### src/rtl/seq_detect_pkg.sv
// ---------------------------------------------------------------------------
// seq_detect_pkg
// Shared types and helpers for the multi-sequence recogniser.
//   state_e     : FSM state encoding, also exported on state_o
//   err_cause_e : reason for the most recent error, exported on err_cause_o
//   clog2_min1  : $clog2 that never returns 0, so that every derived vector
//                 is at least one bit wide even for degenerate parameters
// ---------------------------------------------------------------------------
package seq_detect_pkg;

    typedef enum logic [1:0] {
        IDLE  = 2'd0,
        TRACK = 2'd1,
        ERROR = 2'd2
    } state_e;

    typedef enum logic [1:0] {
        NONE     = 2'd0,
        MISMATCH = 2'd1,
        TIMEOUT  = 2'd2
    } err_cause_e;

    function automatic int clog2_min1(input int n);
        return (n <= 2) ? 1 : $clog2(n);
    endfunction

endpackage

### src/rtl/seq_detect_next.sv
// ---------------------------------------------------------------------------
// seq_detect_next
// Purely combinational next-state logic for seq_detect_fsm: header search,
// step comparison, inactivity timeout and ERROR hold sequencing.
// Ports:
//   state_q/seq_id_q/step_q/idle_q/hold_q : current register values
//   data_i, acc_i                          : current symbol and accept strobe
//   state_d/seq_id_d/step_d/idle_d/hold_d : next register values
//   match_d                                : last symbol of a sequence accepted
//   error_d, cause_d                       : entering ERROR and the reason
// ---------------------------------------------------------------------------
module seq_detect_next
    import seq_detect_pkg::*;
#(
    parameter int IO_SIZE_G  = 3,
    parameter int NUM_SEQ_G  = 2,
    parameter int SEQ_LEN_G  = 3,
    parameter logic [NUM_SEQ_G-1:0][SEQ_LEN_G-1:0][IO_SIZE_G-1:0] SEQ_TABLE_G =
        {3'd6, 3'd5, 3'd4, 3'd3, 3'd2, 3'd1},
    parameter int TIMEOUT_G  = 16,
    parameter int ERR_HOLD_G = 2
) (
    input  state_e                                     state_q,
    input  logic [clog2_min1(NUM_SEQ_G)-1:0]           seq_id_q,
    input  logic [clog2_min1(SEQ_LEN_G)-1:0]           step_q,
    input  logic [clog2_min1(TIMEOUT_G+1)-1:0]         idle_q,
    input  logic [clog2_min1(ERR_HOLD_G)-1:0]          hold_q,
    input  logic [IO_SIZE_G-1:0]                       data_i,
    input  logic                                       acc_i,
    output state_e                                     state_d,
    output logic [clog2_min1(NUM_SEQ_G)-1:0]           seq_id_d,
    output logic [clog2_min1(SEQ_LEN_G)-1:0]           step_d,
    output logic [clog2_min1(TIMEOUT_G+1)-1:0]         idle_d,
    output logic [clog2_min1(ERR_HOLD_G)-1:0]          hold_d,
    output logic                                       match_d,
    output logic                                       error_d,
    output err_cause_e                                 cause_d
);

    localparam int ID_W   = clog2_min1(NUM_SEQ_G);
    localparam int STEP_W = clog2_min1(SEQ_LEN_G);
    localparam int IDLE_W = clog2_min1(TIMEOUT_G + 1);
    localparam int HOLD_W = clog2_min1(ERR_HOLD_G);

    logic              hdr_hit;
    logic [ID_W-1:0]   hdr_idx;
    logic [IO_SIZE_G-1:0] exp_sym;

    // Header search runs from the top index down so the lowest matching
    // sequence is the one left in hdr_idx.
    always_comb begin
        hdr_hit = 1'b0;
        hdr_idx = '0;
        for (int k = NUM_SEQ_G - 1; k >= 0; k--) begin
            if (data_i == SEQ_TABLE_G[k][0]) begin
                hdr_hit = 1'b1;
                hdr_idx = ID_W'(k);
            end
        end
    end

    assign exp_sym = SEQ_TABLE_G[seq_id_q][step_q];

    // seq_id/step are forced to zero whenever the FSM is not tracking, so
    // the exported values need no extra masking in the top level.
    always_comb begin
        state_d  = state_q;
        seq_id_d = seq_id_q;
        step_d   = step_q;
        idle_d   = '0;
        hold_d   = '0;
        match_d  = 1'b0;
        error_d  = 1'b0;
        cause_d  = NONE;

        case (state_q)
            IDLE: begin
                seq_id_d = '0;
                step_d   = '0;
                if (acc_i && hdr_hit) begin
                    state_d  = TRACK;
                    seq_id_d = hdr_idx;
                    step_d   = STEP_W'(1);
                end
            end

            TRACK: begin
                if (acc_i) begin
                    if (data_i == exp_sym) begin
                        if (step_q == STEP_W'(SEQ_LEN_G - 1)) begin
                            state_d  = IDLE;
                            match_d  = 1'b1;
                            seq_id_d = '0;
                            step_d   = '0;
                        end else begin
                            step_d = step_q + STEP_W'(1);
                        end
                    end else begin
                        state_d  = ERROR;
                        error_d  = 1'b1;
                        cause_d  = MISMATCH;
                        seq_id_d = '0;
                        step_d   = '0;
                    end
                end else if (TIMEOUT_G != 0) begin
                    // Fire on the idle cycle that would bring the count to TIMEOUT_G.
                    if (idle_q == IDLE_W'(TIMEOUT_G - 1)) begin
                        state_d  = ERROR;
                        error_d  = 1'b1;
                        cause_d  = TIMEOUT;
                        seq_id_d = '0;
                        step_d   = '0;
                    end else begin
                        idle_d = idle_q + IDLE_W'(1);
                    end
                end
            end

            ERROR: begin
                seq_id_d = '0;
                step_d   = '0;
                if (hold_q == HOLD_W'(ERR_HOLD_G - 1)) begin
                    state_d = IDLE;
                end else begin
                    hold_d = hold_q + HOLD_W'(1);
                end
            end

            default: begin
                // Unused encoding: recover through ERROR like a mismatch.
                state_d  = ERROR;
                error_d  = 1'b1;
                cause_d  = MISMATCH;
                seq_id_d = '0;
                step_d   = '0;
            end
        endcase
    end

endmodule

### src/rtl/seq_detect_fsm.sv
// ---------------------------------------------------------------------------
// seq_detect_fsm
// Multi-sequence recogniser with valid/ready input, inactivity timeout,
// timed ERROR hold and saturating match/error counters. One instance is one
// replica of a TMR-voted group.
// Ports:
//   clk_i, rst_n_i   : clock, asynchronous active-low reset
//   clear_i          : synchronous clear of both counters (wins over increment)
//   data_i, valid_i  : input symbol and its valid strobe
//   ready_o          : low only while in ERROR
//   state_o          : current state_e
//   seq_id_o, step_o : tracked sequence and next expected index (0 outside TRACK)
//   match_o, match_id_o : one-cycle completion pulse and sequence id
//   error_o          : one-cycle pulse on entry to ERROR
//   err_cause_o      : cause of the last error, held
//   match_cnt_o, err_cnt_o : saturating event counters
// ---------------------------------------------------------------------------
module seq_detect_fsm
    import seq_detect_pkg::*;
#(
    parameter int IO_SIZE_G  = 3,
    parameter int NUM_SEQ_G  = 2,
    parameter int SEQ_LEN_G  = 3,
    parameter logic [NUM_SEQ_G-1:0][SEQ_LEN_G-1:0][IO_SIZE_G-1:0] SEQ_TABLE_G =
        {3'd6, 3'd5, 3'd4, 3'd3, 3'd2, 3'd1},
    parameter int TIMEOUT_G  = 16,
    parameter int ERR_HOLD_G = 2,
    parameter int CNT_W_G    = 16
) (
    input  logic                              clk_i,
    input  logic                              rst_n_i,
    input  logic                              clear_i,
    input  logic [IO_SIZE_G-1:0]              data_i,
    input  logic                              valid_i,
    output logic                              ready_o,
    output logic [1:0]                        state_o,
    output logic [clog2_min1(NUM_SEQ_G)-1:0]  seq_id_o,
    output logic [clog2_min1(SEQ_LEN_G)-1:0]  step_o,
    output logic                              match_o,
    output logic [clog2_min1(NUM_SEQ_G)-1:0]  match_id_o,
    output logic                              error_o,
    output logic [1:0]                        err_cause_o,
    output logic [CNT_W_G-1:0]                match_cnt_o,
    output logic [CNT_W_G-1:0]                err_cnt_o
);

    localparam int ID_W   = clog2_min1(NUM_SEQ_G);
    localparam int STEP_W = clog2_min1(SEQ_LEN_G);
    localparam int IDLE_W = clog2_min1(TIMEOUT_G + 1);
    localparam int HOLD_W = clog2_min1(ERR_HOLD_G);

    state_e             state_q,    state_d;
    logic [ID_W-1:0]    seq_id_q,   seq_id_d;
    logic [STEP_W-1:0]  step_q,     step_d;
    logic [IDLE_W-1:0]  idle_q,     idle_d;
    logic [HOLD_W-1:0]  hold_q,     hold_d;
    logic               match_q,    match_d;
    logic [ID_W-1:0]    match_id_q, match_id_d;
    logic               error_q,    error_d;
    err_cause_e         err_cause_q, err_cause_d;
    err_cause_e         cause_d;
    logic [CNT_W_G-1:0] match_cnt_q, match_cnt_d;
    logic [CNT_W_G-1:0] err_cnt_q,   err_cnt_d;
    logic               acc;

    // ready is decoded straight from the state flop so it is high in reset.
    assign ready_o = (state_q != ERROR);
    assign acc     = valid_i & ready_o;

    seq_detect_next #(
        .IO_SIZE_G   (IO_SIZE_G),
        .NUM_SEQ_G   (NUM_SEQ_G),
        .SEQ_LEN_G   (SEQ_LEN_G),
        .SEQ_TABLE_G (SEQ_TABLE_G),
        .TIMEOUT_G   (TIMEOUT_G),
        .ERR_HOLD_G  (ERR_HOLD_G)
    ) u_next (
        .state_q  (state_q),
        .seq_id_q (seq_id_q),
        .step_q   (step_q),
        .idle_q   (idle_q),
        .hold_q   (hold_q),
        .data_i   (data_i),
        .acc_i    (acc),
        .state_d  (state_d),
        .seq_id_d (seq_id_d),
        .step_d   (step_d),
        .idle_d   (idle_d),
        .hold_d   (hold_d),
        .match_d  (match_d),
        .error_d  (error_d),
        .cause_d  (cause_d)
    );

    // Output side-band and saturating counters; clear beats a same-cycle event.
    always_comb begin
        match_id_d  = '0;
        err_cause_d = err_cause_q;
        match_cnt_d = match_cnt_q;
        err_cnt_d   = err_cnt_q;
        if (match_d) begin
            match_id_d = seq_id_q;
        end
        if (error_d) begin
            err_cause_d = cause_d;
        end
        if (clear_i) begin
            match_cnt_d = '0;
            err_cnt_d   = '0;
        end else begin
            if (match_d && (match_cnt_q != '1)) begin
                match_cnt_d = match_cnt_q + CNT_W_G'(1);
            end
            if (error_d && (err_cnt_q != '1)) begin
                err_cnt_d = err_cnt_q + CNT_W_G'(1);
            end
        end
    end

    always_ff @(posedge clk_i or negedge rst_n_i) begin
        if (!rst_n_i) begin
            state_q     <= IDLE;
            seq_id_q    <= '0;
            step_q      <= '0;
            idle_q      <= '0;
            hold_q      <= '0;
            match_q     <= 1'b0;
            match_id_q  <= '0;
            error_q     <= 1'b0;
            err_cause_q <= NONE;
            match_cnt_q <= '0;
            err_cnt_q   <= '0;
        end else begin
            state_q     <= state_d;
            seq_id_q    <= seq_id_d;
            step_q      <= step_d;
            idle_q      <= idle_d;
            hold_q      <= hold_d;
            match_q     <= match_d;
            match_id_q  <= match_id_d;
            error_q     <= error_d;
            err_cause_q <= err_cause_d;
            match_cnt_q <= match_cnt_d;
            err_cnt_q   <= err_cnt_d;
        end
    end

    assign state_o     = state_q;
    assign seq_id_o    = seq_id_q;
    assign step_o      = step_q;
    assign match_o     = match_q;
    assign match_id_o  = match_id_q;
    assign error_o     = error_q;
    assign err_cause_o = err_cause_q;
    assign match_cnt_o = match_cnt_q;
    assign err_cnt_o   = err_cnt_q;

endmodule

### config.mk
export PLATFORM = ihp-sg13g2
export DESIGN_NAME = seq_detect_fsm
export DESIGN_NICKNAME = d
export VERILOG_FILES = /design/src/rtl/seq_detect_pkg.sv /design/src/rtl/seq_detect_next.sv /design/src/rtl/seq_detect_fsm.sv
export SDC_FILE = /design/constraint.sdc
export NUM_CORES = 1
export LEC_CHECK = 0
export ABC_AREA = 0
export BUFFER_PORTS_ARGS = -buffer_cell sg13g2_buf_2
export CORE_ASPECT_RATIO = 0.5
export CORE_UTILIZATION = 25
export CTS_CLUSTER_DIAMETER = 200
export DETAILED_ROUTE_END_ITERATION = 16
export HOLD_SLACK_MARGIN = 0.1
export PLACE_DENSITY = 0.44
export SYNTH_ARGS = -nofsm -noshare
export SYNTH_HDL_FRONTEND = slang
export SYNTH_SLANG_ARGS = --single-unit
### constraint.sdc
create_clock -name clk_i -period 1.88 [get_ports clk_i]
set_input_delay 0.094 -clock clk_i [delete_from_list [all_inputs] [get_ports clk_i]]
set_output_delay 0.094 -clock clk_i [all_outputs]
set_load 0.02 [all_outputs]
==> reports/results.ini <==
[routing]
dr_wl_metal4_um=98
antenna_left=0
drc_errors=0
routed-wl-metal3_mm=3.792
drt_first_iter_violations=61
wl_per_cell_um=25.26
via_per_inst=5.909
drt_pass1_iterations=4
routedLengthmetal2_mm=4.999
drt-total-wl_mm=8.890
route.vias.total=2080

[worst_setup_path]
end_kind=register
rrSetupSlack_ns=0.27
arrival_ns=1.67
r2r_end=err_cnt_o[8]
path_max_fanout=6
reg2reg_depth=8
required_ns=1.94
r2r-start=idle_q[0]
cp-start-kind=register
critical_path_class=register to register

[timing]
setup_viol=0
clock_skew_ns=0.004355
setup_slack_ns=0.2705
hold_viol_final=0
drv_fanout=0
slew_headroom=0.8743
fmax_ghz=0.6213
drv_slew=0
tightest_slew_ns=0.3153
timing.hold.ws_ns=0.1566
fin_setup_tns_ns=0
period_needed_ns=1.610
finalCritPeriodShare=0.8561
rsz0062_at_grt=no

[layout]
syn2layout_area_growth_pct=17.66
fin_cells=352
mostFrequentLayoutCells=buf_2 (50), dfrbpq_1 (48), nor2_1 (46), xnor2_1 (21), buf_1 (21)
final_common_cell=buf_2
multi_input_area_um2=2029
nets=361
nFillCells=1170
postLayoutCellArea_um2=5318
drive_above_1_share=0.1733
diodes=0
regArea_um2=2351

[min_path]
hp-class=input port to async pin

[logic_synthesis]
yosysWarnings=1
syn_avg_cell_area_um2=16.38
synthCells=276
ys_types=28
syn_nets=283
seq_area_frac_synth=0.5203
netlist_area_um2=4520
ys_seq_elements=48

[cts]
clk_latency_ns=0.18
cts_tree=done
clock-sinks=48
cts-root-buf=buf_8
cts_max_level=3
cts_buffers=9
max-clock-path-buffers=2
clkTransAtPathRegs_ns=0.03

[power_and_ir_drop]
power.switching_w=0.0004186
p_per_area_nw_per_um2=431.5
ir_drop_mv=4.045
p_leak_nw=759.6
combPwrFrac=0.096
p_int_w=0.001875
sw_frac_of_total=0.1824
p_clk_frac=0.264
power_frac_seq=0.640

[global_route]
grt_antenna_before_repair=0
grt_max_degree=9
overflow=0
grt_usage=0.04213
grt_pass1_vias=2169
grt_pass1_wl_mm=14.23

[place]
dpl.cell_count=342
port_buffers=49
hpwl_mm=7.133
gp_congestion=0.4668
dpl_cell_area_um2=5089
pre_cts_ws_ns=0.3115

[floorplanning]
ios=50
coreArea_um2=17200
tap_cells=0
die_area_um2=29290
fp.dieW_um=225.2
start_util=0.2628
dieHeight_um=130.1
std_cell_rows=24

[run_status]
status=completed

[job]
max_cap_violations=0

[layout make-up]
cell class / instances / area share
Sequential cell: 48 / 0.4422
Multi-Input combinational cell: 204 / 0.3814
Timing Repair Buffer: 72 / 0.1170
Clock buffer: 9 / 0.03992
Inverter: 19 / 0.01945
[synth_stat cells]
master / n / area [um^2]
a21o_1: 4 / 50.80
o21ai_1: 10 / 90.72
nor3_1: 11 / 99.79
inv_1: 19 / 103.4
nand2_1: 18 / 130.6
nor2_1: 46 / 333.8
nor4_1: 3 / 32.66
and2_1: 8 / 72.58
and3_1: 3 / 38.10
and4_2: 1 / 16.33
nand4_1: 5 / 54.43
mux2_1: 6 / 108.9
a22oi_1: 5 / 54.24
nand3b_1: 1 / 12.70
and4_1: 7 / 101.6
nor2b_1: 10 / 90.72
buf_1: 5 / 36.29
dfrbpq_1: 48 / 2351
or2_1: 2 / 18.14
nand3_1: 16 / 145.2
a21oi_1: 16 / 145.2
nand2_2: 1 / 10.89
or3_1: 1 / 12.70
a221oi_1: 1 / 14.52
nand2b_1: 5 / 45.36
or4_1: 1 / 14.52
xor2_1: 2 / 29.03
xnor2_1: 21 / 304.8
[logic make-up (layout without fill, tap and decap cells)]
| kind of cell | count (synthesis) | after routing | synth area share |
|---|---|---|---|
| simple gates | 139 | 139 | 0.2722 |
| flops | 48 | 48 | 0.5203 |
| compound gates | 36 | 36 | 0.07864 |
| buf+inv | 24 | 100 | 0.03091 |
| xor+xnor | 23 | 23 | 0.07387 |
| mux | 6 | 6 | 0.02409 |
[layer usage]
| layer | up-vias | part of all wire | track usage |
|---|---|---|---|
| Metal4 | 0 | 0.011 | 0 |
| Metal1 | 1131 | - | - |
| Metal2 | 931 | 0.56 | 0.1065 |
| Metal3 | 18 | 0.43 | 0.06640 |
| Metal5 | - | 0 | 0 |
[flip-flops by register name (all words and copies together) (netlist names), 2 cells and up]
| signal | flops |
|---|---|
| err_cause_o | 2 |
| err_cnt_o | 16 |
| idle_q | 5 |
| match_cnt_o | 16 |
| state_o | 2 |
| step_o | 2 |
[worst max-delay path by stage]
| stage | start | endpoint | cells after the start |
|---|---|---|---|
| 6_report | idle_q[0] | err_cnt_o[8] | 8 |
| 4_1_cts | idle_q[0] | err_cnt_o[8] | 8 |
| 3_5_place_dp | idle_q[0] | err_cnt_o[8] | 8 |
| 5_1_grt | idle_q[0] | err_cnt_o[4] | 8 |
| 3_3_place_gp | idle_q[0] | err_cnt_o[4] | 8 |
| 2_1_floorplan | err_cnt_o[0] | err_cnt_o[12] | 8 |
[power groups by stage]
| stage | logic (W) | registers [W] | clock network (W) |
|---|---|---|---|
| 4_1_cts | 0.000223 | 0.00147 | 0.000625 |
| 5_1_grt | 0.000244 | 0.00147 | 0.000660 |
| 6_report | 0.000220 | 0.00147 | 0.000606 |
| 3_3_place_gp | 0.000218 | 0.00148 | 0 |
| 2_1_floorplan | 0.0000895 | 0.00150 | 0 |
| 3_5_place_dp | 0.000222 | 0.00148 | 0 |
[what timing repair did]
item                      CTS  global route
resized for setup           0             0
setup buffers               0             0
hold endpoints to repair    3             0
hold buffers                1             0
[worst max-delay path: stages (launching register included)]
cell and delay (ns):
dfrbpq_1 0.23, nand4_1 0.24, or2_1 0.16, a221oi_1 0.16, nand4_1 0.24, nand2_2 0.12
buf_1 0.15, nand3_1 0.10, a21oi_1 0.08
[stage by stage]
| step | utilization | total power [W] |
|---|---|---|
| after floorplan | - | 0.001594 |
| after global placement | 0.2959 | 0.001699 |
| after detailed placement | 0.2959 | 0.001702 |
| after CTS | 0.3092 | 0.002316 |
| after global routing | 0.3092 | 0.002376 |
| final | 0.3092 | 0.002295 |
(Power assumes the default switching activity.)
